`config.mk`:
```
export PLATFORM = asap7
export DESIGN_NAME = uart_tx_sched
export DESIGN_NICKNAME = d
export VERILOG_FILES = /design/src/rtl/uart_pkg.sv /design/src/rtl/uart_tx_sched_rr_arbiter.sv /design/src/rtl/uart_tx_sched.sv
export SDC_FILE = /design/constraint.sdc
export NUM_CORES = 1
export LEC_CHECK = 0
export ABC_AREA = 1
export ABC_CLOCK_PERIOD_IN_PS = 655
export BUFFER_PORTS_ARGS = -buffer_cell BUFx4_ASAP7_75t_R
export CORE_ASPECT_RATIO = 0.75
export CORE_MARGIN = 1.5
export CORE_UTILIZATION = 58
export CORNER = WC
export CTS_BUF_LIST = BUFx4_ASAP7_75t_R BUFx8_ASAP7_75t_R BUFx16f_ASAP7_75t_R
export DETAILED_ROUTE_END_ITERATION = 12
export PLACE_DENSITY = 0.86
export SYNTH_ARGS = -nofsm -noshare
export SYNTH_HDL_FRONTEND = slang
export SYNTH_SLANG_ARGS = --single-unit
```
`constraint.sdc`:
```
# times in ps, capacitances in fF
create_clock -name CLK100MHZ -period 655 [get_ports CLK100MHZ]
set_input_delay 98.25 -clock CLK100MHZ [delete_from_list [all_inputs] [get_ports CLK100MHZ]]
set_output_delay 98.25 -clock CLK100MHZ [all_outputs]
set_load 5 [all_outputs]
```
`src/rtl/uart_pkg.sv`:
```
// Shared types and constants for the UART transmit scheduler.
package uart_pkg;

  typedef enum logic [1:0] {
    IDLE = 2'd0,
    ARB  = 2'd1,
    LOAD = 2'd2,
    SEND = 2'd3
  } sched_state_t;

  localparam logic [7:0] UART_HDR_BASE   = 8'hA0;
  localparam int         UART_BAUD_COUNT = 868;

endpackage

```
`src/rtl/uart_tx_sched_rr_arbiter.sv`:
```
// Combinational round-robin pick: first requester set, searching upward from last_grant+1.
module rr_arbiter #(
  parameter int NUM_REQ = 4,
  parameter int ID_W    = 2
) (
  input  logic [NUM_REQ-1:0] req,
  input  logic [ID_W-1:0]    last_grant,
  output logic [ID_W-1:0]    gnt_id,
  output logic               gnt_any
);

  int             idx;
  logic [ID_W-1:0] idx_w;

  always_comb begin
    gnt_id  = '0;
    gnt_any = 1'b0;
    idx     = 0;
    idx_w   = '0;
    for (int i = 1; i <= NUM_REQ; i++) begin
      idx   = (int'(last_grant) + i) % NUM_REQ;
      idx_w = idx[ID_W-1:0];
      if (!gnt_any && req[idx_w]) begin
        gnt_any = 1'b1;
        gnt_id  = idx_w;
      end
    end
  end

endmodule

```
`src/rtl/uart_tx_sched.sv`:
```
// Round-robin, packet-atomic scheduler sharing one UART byte transmitter between requesters.
// Define UART_SCHED_HDR_EN to prefix every packet with header byte HDR_BASE | grant_id.
module uart_tx_sched
  import uart_pkg::*;
#(
  parameter int NUM_REQ = 4,
  parameter int ID_W    = 2
`ifdef UART_SCHED_HDR_EN
  , parameter logic [7:0] HDR_BASE = UART_HDR_BASE
`endif
) (
  input  logic                 CLK100MHZ,
  input  logic                 reset_n,
  input  logic [NUM_REQ-1:0]   req_valid,
  input  logic [8*NUM_REQ-1:0] req_data,
  input  logic [NUM_REQ-1:0]   req_last,
  output logic [NUM_REQ-1:0]   req_ready,
  output logic                 tx_en,
  output logic [7:0]           tx_data,
  input  logic                 tx_done,
  output logic [ID_W-1:0]      grant_id,
  output logic                 busy,
  output logic                 pkt_done,
  output sched_state_t         state_dbg
);

  // Handshake: a requester byte is consumed on the edge where the scheduler captures it;
  // req_ready is the registered 1-cycle notice of that capture, after which the requester
  // presents its next byte (or drops req_valid).

  sched_state_t        state_q, state_d;
  logic                tx_en_q, tx_en_d;
  logic [7:0]          tx_data_q, tx_data_d;
  logic [NUM_REQ-1:0]  req_ready_q, req_ready_d;
  logic [ID_W-1:0]     grant_id_q, grant_id_d;
  logic [ID_W-1:0]     last_grant_q, last_grant_d;
  logic                busy_q, busy_d;
  logic                pkt_done_q, pkt_done_d;
  logic [7:0]          nxt_data_q, nxt_data_d;
  logic                nxt_last_q, nxt_last_d;
  logic                nxt_valid_q, nxt_valid_d;
  logic                last_sent_q, last_sent_d;
  logic                last_acc_q, last_acc_d;
  logic                tx_done_q, tx_done_d;
`ifdef UART_SCHED_HDR_EN
  logic                hdr_pend_q, hdr_pend_d;
`endif

  logic [ID_W-1:0]     arb_id;
  logic                arb_any;
  logic                done_rise;
  logic                prefetch;
  logic                others_valid;
  logic [NUM_REQ-1:0]  grant_onehot;
  logic [7:0]          gnt_byte;

  rr_arbiter #(.NUM_REQ(NUM_REQ), .ID_W(ID_W)) u_arb (
    .req        (req_valid),
    .last_grant (last_grant_q),
    .gnt_id     (arb_id),
    .gnt_any    (arb_any)
  );

  always_comb begin
    state_d      = state_q;
    tx_en_d      = tx_en_q;
    tx_data_d    = tx_data_q;
    req_ready_d  = '0;
    grant_id_d   = grant_id_q;
    last_grant_d = last_grant_q;
    busy_d       = busy_q;
    pkt_done_d   = 1'b0;
    nxt_data_d   = nxt_data_q;
    nxt_last_d   = nxt_last_q;
    nxt_valid_d  = nxt_valid_q;
    last_sent_d  = last_sent_q;
    last_acc_d   = last_acc_q;
    tx_done_d    = tx_done;
`ifdef UART_SCHED_HDR_EN
    hdr_pend_d   = hdr_pend_q;
`endif

    // tx_done may sit high while tx_en is low, so only its rising edge is a completion.
    done_rise    = tx_done & ~tx_done_q;
    grant_onehot = NUM_REQ'(1) << grant_id_q;
    others_valid = |(req_valid & ~grant_onehot);
    gnt_byte     = req_data[{grant_id_q, 3'b000} +: 8];
    prefetch     = ((state_q == LOAD) || (state_q == SEND)) && !nxt_valid_q &&
                   req_valid[grant_id_q] && !last_acc_q;

    if (prefetch) begin
      req_ready_d = grant_onehot;
      nxt_data_d  = gnt_byte;
      nxt_last_d  = req_last[grant_id_q];
      nxt_valid_d = 1'b1;
      last_acc_d  = req_last[grant_id_q];
    end

    case (state_q)
      IDLE: begin
        tx_en_d = 1'b0;
        if (|req_valid) state_d = ARB;
      end
      ARB: begin
        if (arb_any) begin
          grant_id_d   = arb_id;
          last_grant_d = arb_id;
          busy_d       = 1'b1;
          last_sent_d  = 1'b0;
          last_acc_d   = 1'b0;
          nxt_valid_d  = 1'b0;
`ifdef UART_SCHED_HDR_EN
          hdr_pend_d   = 1'b1;
`endif
          state_d      = LOAD;
        end else begin
          state_d = IDLE;
        end
      end
      LOAD: begin
`ifdef UART_SCHED_HDR_EN
        if (hdr_pend_q) begin
          tx_data_d  = HDR_BASE | 8'(grant_id_q);
          tx_en_d    = 1'b1;
          hdr_pend_d = 1'b0;
          state_d    = SEND;
        end else
`endif
        if (nxt_valid_q) begin
          tx_data_d   = nxt_data_q;
          tx_en_d     = 1'b1;
          nxt_valid_d = 1'b0;
          last_sent_d = nxt_last_q;
          state_d     = SEND;
        end
      end
      SEND: begin
        if (done_rise) begin
          if (last_sent_q) begin
            pkt_done_d = 1'b1;
            busy_d     = 1'b0;
            tx_en_d    = 1'b0;
            state_d    = others_valid ? ARB : IDLE;
          end else if (nxt_valid_q) begin
            tx_data_d   = nxt_data_q;
            nxt_valid_d = 1'b0;
            last_sent_d = nxt_last_q;
          end else begin
            tx_en_d = 1'b0;
            state_d = LOAD;
          end
        end
      end
      default: state_d = IDLE;
    endcase
  end

  always_ff @(posedge CLK100MHZ or negedge reset_n) begin
    if (!reset_n) begin
      state_q      <= IDLE;
      tx_en_q      <= 1'b0;
      tx_data_q    <= '0;
      req_ready_q  <= '0;
      grant_id_q   <= '0;
      last_grant_q <= ID_W'(NUM_REQ - 1);
      busy_q       <= 1'b0;
      pkt_done_q   <= 1'b0;
      nxt_data_q   <= '0;
      nxt_last_q   <= 1'b0;
      nxt_valid_q  <= 1'b0;
      last_sent_q  <= 1'b0;
      last_acc_q   <= 1'b0;
      tx_done_q    <= 1'b0;
`ifdef UART_SCHED_HDR_EN
      hdr_pend_q   <= 1'b0;
`endif
    end else begin
      state_q      <= state_d;
      tx_en_q      <= tx_en_d;
      tx_data_q    <= tx_data_d;
      req_ready_q  <= req_ready_d;
      grant_id_q   <= grant_id_d;
      last_grant_q <= last_grant_d;
      busy_q       <= busy_d;
      pkt_done_q   <= pkt_done_d;
      nxt_data_q   <= nxt_data_d;
      nxt_last_q   <= nxt_last_d;
      nxt_valid_q  <= nxt_valid_d;
      last_sent_q  <= last_sent_d;
      last_acc_q   <= last_acc_d;
      tx_done_q    <= tx_done_d;
`ifdef UART_SCHED_HDR_EN
      hdr_pend_q   <= hdr_pend_d;
`endif
    end
  end

  assign tx_en     = tx_en_q;
  assign tx_data   = tx_data_q;
  assign req_ready = req_ready_q;
  assign grant_id  = grant_id_q;
  assign busy      = busy_q;
  assign pkt_done  = pkt_done_q;
  assign state_dbg = state_q;

endmodule

```
==> results.md, run 1 <==
* PwrDens at 8358 nW/um2
* Vias at 2325
* Slew of the pin with the lowest slew margin at 212.4 ps
* GR Overflow Total at 0
* Pleak at 399.1 nW
* Full die area at 108.6 um2
* Core box area at 52.98 um2
* Xor/xnor share of the synthesized area at 1.010%
* Yosys reg bits at 34
* Most frequent cells in the layout: BUFx4 (66), DFFASRHQNx1 (34), TIEHIx1 (34)
* Clock power share at 9.4%
* Synthesized instance count at 241
* Simple-gate share of the synthesized area at 24.29%
* Clk sinks at 34
* Fill count at 266
* Area of the multi-input gates at 16.18 um2
* Final setup skew at 4.572 ps
* Routed WL per cell at 1.661 um
* Unrepaired setup endpoints after global routing: false
* PostCTS Resize Cnt at 0
* I/O pins at 62
* Reg2Reg Setup Slack at 130 ps
* Compound-Gate Fraction of Synth Area at 25.67%
* Internal at 188.3 uW
* Max Cap Violations at 0
* Worst-path maximum fanout at 11
* Clk Latency, worst-skew pair at 79 ps
* Max clock buf depth at 2
* Worst Setup Start Kind: flop
* Worst hold slack at 30.20 ps
* Routed WL at 633 um
* Final hold viol count at 0
* Async SR Flop Fraction at 100.0%
* Syn Std Cell Area at 31.76 um2
* CP required at 704 ps
* Pre-CTS worst setup slack at 135.3 ps
* Psw at 152.1 uW
* Pin count of the biggest net entering global routing at 35
* Delay-heaviest family, CP: flip-flops
* Global-route wire length before repair at 1041 um
* Initial DRC Count at 56
* Die boundary height at 9.408 um
* # setup viols final at 0
* Width of the chip at 11.54 um
* Largest family of logic cells by synthesized area: compound AO/OA/AOI/OAI gates
* H-tree depth at 2
* Final setup TNS at 0 ps
* Share of post-route cells with drive strength above 1 at 33.43%
* Period utilization at 80.09%
* Mean Syn Cell Area at 0.1318 um2
* CP Class: reg -> reg
* Tot GR Track Use at 7.333%
* Max-slew violations at 0
* Signal arrival time at the worst endpoint at 574 ps
* CTS tree: built
* Routability cong. at 0.5240
* Final net count at 377
* Post-CTS Setup Repair Bufs at 0
* Vias/cell at 6.102
* Seq/Total Area, Yosys at 40.59%
* Hold Path Class: in -> reg
* Crit path buf inv count at 2
* Post-layout min period at 524.6 ps
* CTS Hold Bufs at 0
* Worst setup margin at 130.4 ps
* Max incr delay on CP at 178 ps
* Clk slew on worst S/H paths at 32 ps
* Register share of total power at 28.5%
* Nature of the critical path endpoint: flop
* Layout area overhead at 28.42%
* VDD IR-drop max at 3.741 mV
* Ant diodes at 0
* Outcome: completed
* Row cnt at 23
* Post-DP HPWL at 519.1 um
* Critical Path Slowest Stage Cell: DFFASRHQNx1
* Ys flop type: DFFASRHQNx1
* Total area of sequential cells at 12.89 um2
* Synth unique cells at 28
* Worst slew margin at 33.64%
* Antenna-violating nets left at 0
* Initial Util at 59.93%
* TritonCTS Buffers at 5
* CP cell instances: INVx2 > NAND2x1 > NAND2x2 > NOR2x2 > INVx2 > OAI21x1 > NAND2x1 > AO21x1 > NAND2x2
* Vias in the first global route at 2229
* Yosys warning count at 1
* Port-buffer cells at 61
* Power Total at 340.8 uW
* Adder-cell share of the synthesized area at 0%
* Net Sw Frac at 44.63%
* Fmax at 1906 MHz
* Most common cell after layout, fill and taps aside: BUFx4
* CTS Root Cell: BUFx4
* DRC violations left at 0
* Router iterations before antenna repair at 4
* Gate power share at 62.1%
## final timing paths
kind / end / from / cells past startpoint
max: nxt_valid_q / last_grant_q[0] / 9
min: tx_done_q / tx_done / 1
max reg2reg: nxt_valid_q / last_grant_q[0] / 9
min reg2reg: last_acc_q / last_acc_q / 1
max in group asynchronous: last_grant_q[0] / reset_n / 1
min in group asynchronous: tx_data[3] / reset_n / 1
## routing by layer
layer | up-vias | global-route usage [%] | wire length (um)
M1 | 928 | - | -
M2 | 1202 | 16.62 | 237
M3 | 161 | 13.05 | 276
M4 | 34 | 3.095 | 70
M5 | 0 | 3.353 | 49
M6 | 0 | 0 | 0
M7 | - | 0 | 0
## cell type report
cell class	instances	area share, %
tap	46	3.289
multi-input combinational	161	39.69
sequential	34	31.61
clock buffer	6	1.680
timing repair buffer	65	15.98
clock inverter	2	0.3575
tie	34	3.647
inverter	33	3.754
## cells by family after synthesis
| group | count (synthesis) |
|---|---|
| and+or+nand+nor | 82 |
| AOI/OAI and AO/OA | 77 |
| buffers and inverters | 45 |
| DFF | 34 |
| xor gates and xnor gates | 2 |
| other | 1 |
## registers in the layout, indices dropped and copies added, names as in the netlist
name and count:
last_grant_q 2, tx_done_q 1, nxt_valid_q 1, nxt_last_q 1
tx_en 1, busy 1, grant_id 2, state_dbg 2
last_sent_q 1, req_ready 4, pkt_done 1, tx_data 8
last_acc_q 1, nxt_data_q 8
## Yosys cell counts (2+ instances only)
library cell	count	area (um2)
NAND2x2	5	0.7290
AND2x2	12	1.050
BUFx2	8	0.5832
AND3x1	6	0.5249
DFFASRHQNx1	34	12.89
NOR2x1	29	2.537
AO22x1	10	1.312
OA21x2	11	1.123
INVx2	4	0.2333
OR3x1	2	0.1750
AND2x4	2	0.2916
AOI21x1	6	0.6998
NAND2x1	23	2.012
OAI21x1	15	1.750
AO21x1	32	2.799
BUFx3	3	0.2624
INVx1	28	1.225
## power by group through the flow
| stage | Sequential (mW) | Clock, mW | Combinational (mW) |
|---|---|---|---|
| finish | 0.0972 | 0.0320 | 0.212 |
| global route | 0.0989 | 0.0334 | 0.222 |
| CTS | 0.0971 | 0.0321 | 0.212 |
| detailed placement | 0.0982 | 0 | 0.212 |
| global placement | 0.0980 | 0 | 0.210 |
| floorplan | 0.0894 | 0 | 0.185 |
## metrics by stage
stage               util (%)  instance area [um2]  cells
floorplan                  -                33.20    274
global placement       75.40                39.95    373
detailed placement     75.40                39.95    373
CTS                    76.97                40.78    381
global route           76.97                40.78    381
finish                 76.97                40.78    381
Note: power is estimated with default switching activity, not from simulation.
==> inputs of run 2 (changes only) <==
--- a/config.mk
+++ b/config.mk
@@ -6,15 +6,15 @@
 export NUM_CORES = 1
 export LEC_CHECK = 0
 export ABC_AREA = 1
-export ABC_CLOCK_PERIOD_IN_PS = 655
+export ABC_CLOCK_PERIOD_IN_PS = 470
 export BUFFER_PORTS_ARGS = -buffer_cell BUFx4_ASAP7_75t_R
 export CORE_ASPECT_RATIO = 0.75
 export CORE_MARGIN = 1.5
-export CORE_UTILIZATION = 58
+export CORE_UTILIZATION = 49
 export CORNER = WC
 export CTS_BUF_LIST = BUFx4_ASAP7_75t_R BUFx8_ASAP7_75t_R BUFx16f_ASAP7_75t_R
 export DETAILED_ROUTE_END_ITERATION = 12
-export PLACE_DENSITY = 0.86
+export PLACE_DENSITY = 0.78
 export SYNTH_ARGS = -nofsm -noshare
 export SYNTH_HDL_FRONTEND = slang
 export SYNTH_SLANG_ARGS = --single-unit
==> constraint.sdc (replaced) <==
# times in ps, capacitances in fF
create_clock -name CLK100MHZ -period 470 [get_ports CLK100MHZ]
set_input_delay 70.5 -clock CLK100MHZ [delete_from_list [all_inputs] [get_ports CLK100MHZ]]
set_output_delay 70.5 -clock CLK100MHZ [all_outputs]
set_load 5 [all_outputs]
==> run 2 against run 1 <==
Compared with the run above: non-clock buffer count increased by 6; critical endpoint is now nxt_data_q[7]; global-route usage fell by 0.63 points; clock skew decreased by 0.44 ps; largest power group unchanged; critical path depth shrank 1.
==> results.md, run 2 (synthesis results as in run 1) <==
* Outcome: completed (unchanged)
* Clk Latency, worst-skew pair at 79 ps (about the same)
* R2R Path Start: grant_id[0] (was last_grant_q[0])
* I/O pins at 62 (unchanged)
* Reg2Reg Setup Slack at 26 ps (was 130 ps)
* Routed WL at 664 um (was 633 um)
* Initial Util at 50.95% (was 59.93%)
* PwrDens at 11550 nW/um2 (was 8358 nW/um2)
* Signal arrival time at the worst endpoint at 496 ps (was 574 ps)
* Pleak at 405.9 nW (was 399.1 nW)
* Total area of sequential cells at 12.89 um2 (unchanged)
* DR top layer: M5 (unchanged)
* Clk slew on worst S/H paths at 34 ps (was 32 ps)
* Most frequent cells in the layout: BUFx4 (66), DFFASRHQNx1 (34), TIEHIx1 (34) (unchanged)
* Vias/cell at 6.100 (was 6.102)
* Tot GR Track Use at 6.700% (was 7.333%)
* Core box area at 62.33 um2 (was 52.98 um2)
* GR Overflow Total at 0 (unchanged)
* Critical Path Slowest Stage Cell: DFFASRHQNx1 (unchanged)
* Router iterations before antenna repair at 2 (was 4)
* Width of the chip at 12.30 um (was 11.54 um)
* Row cnt at 25 (was 23)
* Final setup skew at 4.135 ps (was 4.572 ps)
* Area of the multi-input gates at 16.18 um2 (unchanged)
* Routability cong. at 0.5138 (was 0.5240)
* WL M2 at 258 um (was 237 um)
* Full die area at 122.6 um2 (was 108.6 um2)
* Crit path buf inv count at 2 (unchanged)
* Ant diodes at 0 (unchanged)
* # setup viols final at 0 (unchanged)
* M4 WL at 73 um (was 70 um)
* Worst reg2reg path depth at 8 (was 9)
* Post-DP HPWL at 544.7 um (was 519.1 um)
* Period utilization at 94.44% (was 80.09%)
* Max incr delay on CP at 116 ps (was 178 ps)
* Worst r2r dst: nxt_data_q[7] (was nxt_valid_q)
* TritonCTS Buffers at 5 (unchanged)
* Vias in the first global route at 2203 (was 2229)
* VDD IR-drop max at 3.362 mV (was 3.741 mV)
* Routed WL per cell at 1.698 um (was 1.661 um)
* Max-slew violations at 0 (unchanged)
* CP Class: reg -> reg (unchanged)
* Max Cap Violations at 0 (unchanged)
* Final net count at 383 (was 377)
* Most common cell after layout, fill and taps aside: BUFx4 (unchanged)
* Layout area overhead at 30.12% (was 28.42%)
* Pin count of the biggest net entering global routing at 35 (unchanged)
* CP cell instances: INVx1 > NOR2x1 > AO22x1 > NOR2x1 > NOR2x1 > BUFx3 > NOR2x1 > AO21x1 (was INVx2 > NAND2x1 > NAND2x2 > NOR2x2 > INVx2 > OAI21x1 > NAND2x1 > AO21x1 > NAND2x2)
* Port-buffer cells at 61 (unchanged)
* Power Total at 477.4 uW (was 340.8 uW)
* Fmax at 2253 MHz (was 1906 MHz)
* Fill count at 365 (was 266)
* Antenna-violating nets left at 0 (unchanged)
* CTS tree: built (unchanged)
* Worst slew margin at 35.74% (was 33.64%)
* Nature of the critical path endpoint: flop (unchanged)
* Dpl cells at 382 (was 373)
* Worst-path maximum fanout at 17 (was 11)
* Max clock buf depth at 2 (unchanged)
* Unrepaired setup endpoints after global routing: false (unchanged)
* Cell repeated most along the worst path: NOR2x1
* Global-route wire length before repair at 1057 um (was 1041 um)
* H-tree depth at 2 (unchanged)
* Worst Setup Start Kind: flop (unchanged)
* CP required at 522 ps (was 704 ps)
* Slew of the pin with the lowest slew margin at 205.6 ps (was 212.4 ps)
* CTS Root Cell: BUFx4 (unchanged)
* Final design area excluding fillers at 41.32 um2 (was 40.78 um2)
* PostCTS Resize Cnt at 0 (unchanged)
* Final hold viol count at 0 (unchanged)
* Post-Layout Cell Count at 391 (was 381)
* Final setup TNS at 0 ps (unchanged)
* DRC violations left at 0 (unchanged)
* Clk sinks at 34 (unchanged)
* Hold Path Class: in -> async (was in -> reg)
* Placed cell area at 40.49 um2 (was 39.95 um2)
* Post-layout min period at 443.9 ps (was 524.6 ps)
* Initial DRC Count at 50 (was 56)
* Share of post-route cells with drive strength above 1 at 34.60% (was 33.43%)
* Delay-heaviest family, CP: flip-flops (unchanged)
* M3 Wirelength at 287 um (was 276 um)
* Die boundary height at 9.971 um (was 9.408 um)
* Vias at 2385 (was 2325)
[run 2: cell types whose count changed in the layout (fill, tap and decap cells not counted), sizes merged]
cell  delta
BUF      +5
INV      +1
[run 2: worst max path at each step]
| stage | from | depth (start not counted) | to | slack, ps |
|---|---|---|---|---|
| after floorplan | last_grant_q[0] | 9 | nxt_valid_q | 54 |
| after global placement | last_grant_q[0] | 10 | grant_id[0] | 41 |
| after detailed placement | grant_id[0] | 8 | nxt_data_q[5] | 31 |
| after CTS | grant_id[0] | 8 | nxt_data_q[2] | 25 |
| after global routing | grant_id[1] | 7 | nxt_data_q[1] | 10 |
| final | grant_id[0] | 8 | nxt_data_q[7] | 26 |
[run 2: worst reg2reg max path, stage by stage (launching register included)]
cell and delay (ps):
DFFASRHQNx1 116, INVx1 51, NOR2x1 29, AO22x1 51, NOR2x1 19, NOR2x1 35
BUFx3 64, NOR2x1 26, AO21x1 27
[run 2: cell type report]
| cell class | instances | share of cell area [%] |
|---|---|---|
| sequential | 34 | 31.19 |
| timing repair buffer | 71 | 16.97 |
| clock inverter | 3 | 0.5999 |
| tap | 50 | 3.529 |
| multi-input combinational | 161 | 39.17 |
| clock buffer | 5 | 1.235 |
| inverter | 33 | 3.705 |
| tie | 34 | 3.599 |
[run 2: through the flow]
stage          setup WS [ps]  utilization, %  hold slack, ps
2_1_floorplan          53.65               -           27.66
3_3_place_gp           40.88           64.96           84.14
3_5_place_dp           30.98           64.96           85.25
4_1_cts                25.21           66.18          0.3105
5_1_grt                9.975           66.29           5.386
6_report               26.12           66.29           6.971
[run 2: power breakdown]
| group | internal, mW | switching, mW | leakage (nW) |
|---|---|---|---|
| Sequential | 0.106 | 0.0219 | 78.8 |
| Clock | 0.0174 | 0.0246 | 12.1 |
| Combinational | 0.138 | 0.169 | 315 |
[run 2: what timing repair did]
item / 4_1_cts / 5_1_grt
setup buffers: 0 / 0
endpoints found under the setup margin: 0 / 0
hold buffers: 0 / 1
hold endpoints to repair: 0 / 1
[run 2: layer usage]
layer	GRT usage (%)	vias up
M3	11.90	148
M1	-	940
M6	0	0
M5	2.753	0
M4	2.834	46
M2	15.45	1251
M7	0	-
==> inputs of run 3 (changes only) <==
--- a/config.mk
+++ b/config.mk
@@ -9,7 +9,6 @@
 export ABC_CLOCK_PERIOD_IN_PS = 470
 export BUFFER_PORTS_ARGS = -buffer_cell BUFx4_ASAP7_75t_R
 export CORE_ASPECT_RATIO = 0.75
-export CORE_MARGIN = 1.5
 export CORE_UTILIZATION = 49
 export CORNER = WC
 export CTS_BUF_LIST = BUFx4_ASAP7_75t_R BUFx8_ASAP7_75t_R BUFx16f_ASAP7_75t_R
==> run 3 against run 2 <==
Compared with the run above: sequential power about the same; setup slack better by 3.5 ps; wire length fell by 6.9%; via count grew 0.29%; critical path type unchanged.
==> results.md, run 3 (synthesis results as in run 1) <==
* Signal arrival time at the worst endpoint at 490 ps (was 496 ps)
* TritonCTS Buffers at 5 (unchanged)
* R2R Path Start: grant_id[0] (unchanged)
* Nature of the critical path endpoint: flop (unchanged)
* Worst reg2reg path depth at 8 (unchanged)
* Most frequent cells in the layout: BUFx4 (66), DFFASRHQNx1 (34), TIEHIx1 (34) (unchanged)
* Antenna-violating nets left at 0 (unchanged)
* Final hold viol count at 0 (unchanged)
* Worst r2r dst: nxt_data_q[1] (was nxt_data_q[7])
* Die boundary height at 8.971 um (was 9.971 um)
* H-tree depth at 2 (unchanged)
* Global-route wire length before repair at 1035 um (was 1057 um)
* CTS Root Cell: BUFx4 (unchanged)
* Worst slew margin at 32.02% (was 35.74%)
* Outcome: completed (unchanged)
* Post-CTS Setup Repair Bufs at 0 (unchanged)
* Row cnt at 25 (unchanged)
* Width of the chip at 11.30 um (was 12.30 um)
* Final setup skew at 4.306 ps (was 4.135 ps)
* I/O pins at 62 (unchanged)
* Worst Setup Start Kind: flop (unchanged)
* Slew of the pin with the lowest slew margin at 217.5 ps (was 205.6 ps)
* Ant diodes at 0 (unchanged)
* Pre-CTS worst setup slack at 33.43 ps (was 30.98 ps)
* Power Total at 480.9 uW (was 477.4 uW)
* Max incr delay on CP at 116 ps (about the same)
* Post-layout min period at 440.4 ps (was 443.9 ps)
* Max-slew violations at 0 (unchanged)
* Hold Path Class: in -> reg (was in -> async)
* WL M2 at 225 um (was 258 um)
* Worst hold slack at 3.626 ps (was 6.971 ps)
* Tot GR Track Use at 8.079% (was 6.700%)
* Clk sinks at 34 (unchanged)
* Vias at 2392 (was 2385)
* Clk Latency, worst-skew pair at 78 ps (was 79 ps)
* Period utilization at 93.69% (was 94.44%)
* Port-buffer cells at 61 (unchanged)
* Cell repeated most along the worst path: NOR2x1 (unchanged)
* Clk slew on worst S/H paths at 31 ps (was 34 ps)
* # setup viols final at 0 (unchanged)
* Pin count of the biggest net entering global routing at 35 (unchanged)
* Pleak at 410.5 nW (was 405.9 nW)
* Fin util at 66.55% (was 66.29%)
* Routed WL at 618 um (was 664 um)
* CP cell instances: INVx1 > NOR2x1 > AO22x1 > NOR2x1 > NOR2x1 > BUFx6f > NOR2x1 > AO21x1 (was INVx1 > NOR2x1 > AO22x1 > NOR2x1 > NOR2x1 > BUFx3 > NOR2x1 > AO21x1)
* VDD IR-drop max at 3.534 mV (was 3.362 mV)
* CP Class: reg -> reg (unchanged)
* Reg2Reg Setup Slack at 30 ps (was 26 ps)
* PwrDens at 11590 nW/um2 (was 11550 nW/um2)
* M4 WL at 76 um (was 73 um)
* Initial DRC Count at 56 (was 50)
* Max Cap Violations at 0 (unchanged)
* CTS tree: built (unchanged)
* Unrepaired setup endpoints after global routing: false (unchanged)
* M3 Wirelength at 271 um (was 287 um)
* Most common cell after layout, fill and taps aside: BUFx4 (unchanged)
* Final net count at 384 (was 383)
* Critical Path Slowest Stage Cell: DFFASRHQNx1 (unchanged)
* Crit path capture: nxt_data_q[1] (was nxt_data_q[7])
* Routability cong. at 0.5457 (was 0.5138)
* Core box area at 62.33 um2 (unchanged)
* Worst-path maximum fanout at 14 (was 17)
* Initial Util at 50.95% (unchanged)
* Max clock buf depth at 2 (unchanged)
* Critical Path Start: grant_id[0] (unchanged)
* Layout area overhead at 30.63% (was 30.12%)
* GR Overflow Total at 0 (unchanged)
* Post-DP HPWL at 514.9 um (was 544.7 um)
* Full die area at 101.3 um2 (was 122.6 um2)
* Final setup TNS at 0 ps (unchanged)
* Fmax at 2271 MHz (was 2253 MHz)
* Routed WL per cell at 1.581 um (was 1.698 um)
* CTS Hold Bufs at 0 (unchanged)
* Vias in the first global route at 2299 (was 2203)
* PostCTS Resize Cnt at 0 (unchanged)
* Share of post-route cells with drive strength above 1 at 34.60% (unchanged)
* Router iterations before antenna repair at 6 (was 2)
* Worst setup margin at 29.64 ps (was 26.12 ps)
* Vias/cell at 6.118 (was 6.100)
* CP required at 520 ps (was 522 ps)
* Hold path startpoint: tx_done
* DRC violations left at 0 (unchanged)
[run 3: cell count changes in the layout (fill, tap and decap cells not counted), sizes merged]
cell  previous run  this run
INV             36        34
BUF             76        78
[run 3: worst max-delay path, delay by kind of cell, from the launching register on]
kind / cells / cell delay (ps)
flip-flops: 1 / 116
AND/OR/NAND/NOR: 4 / 117
buffers and inverters: 2 / 99
AO/OA/AOI/OAI: 2 / 77
[run 3: final cells by class]
| cell class | instances | area (um2) |
|---|---|---|
| inverter | 33 | 1.531 |
| clock buffer | 6 | 0.6853 |
| sequential | 34 | 12.89 |
| timing repair buffer | 72 | 7.173 |
| fill | 350 | 20.85 |
| tie | 34 | 1.487 |
| tap | 50 | 1.458 |
| clock inverter | 1 | 0.07290 |
| multi-input combinational | 161 | 16.18 |
[run 3: through the flow]
step / area (um2) / instances
finish: 41.48 / 391
global route: 41.48 / 391
CTS: 41.48 / 391
detailed placement: 40.72 / 384
global placement: 40.72 / 384
floorplan: 33.20 / 274
[run 3: power by group]
group | internal (mW) | total (mW) | switching [mW] | leakage (nW)
registers | 0.106 | 0.127 | 0.0203 | 78.8
clock network | 0.0213 | 0.0427 | 0.0214 | 12.6
logic | 0.141 | 0.311 | 0.170 | 319
total | 0.268 | 0.481 | 0.212 | 411
[run 3: layer usage]
layer / global-route usage (%) / vias to the layer above / part of all wire, %
M4: 3.249 / 41 / 12
M1: - / 941 / -
M6: 0 / 0 / 0
M3: 14.67 / 152 / 44
M7: 0 / - / 0
M5: 3.227 / 0 / 7.3
M2: 18.64 / 1258 / 36
[run 3: worst min-delay path by stage]
stage / to / cells after the start / slack, ps
floorplan: last_grant_q[0] / 0 / 28
global placement: last_acc_q / 1 / 85
detailed placement: last_acc_q / 1 / 86
CTS: tx_done_q / 1 / 2
global route: tx_done_q / 1 / 0.08
finish: tx_done_q / 1 / 4
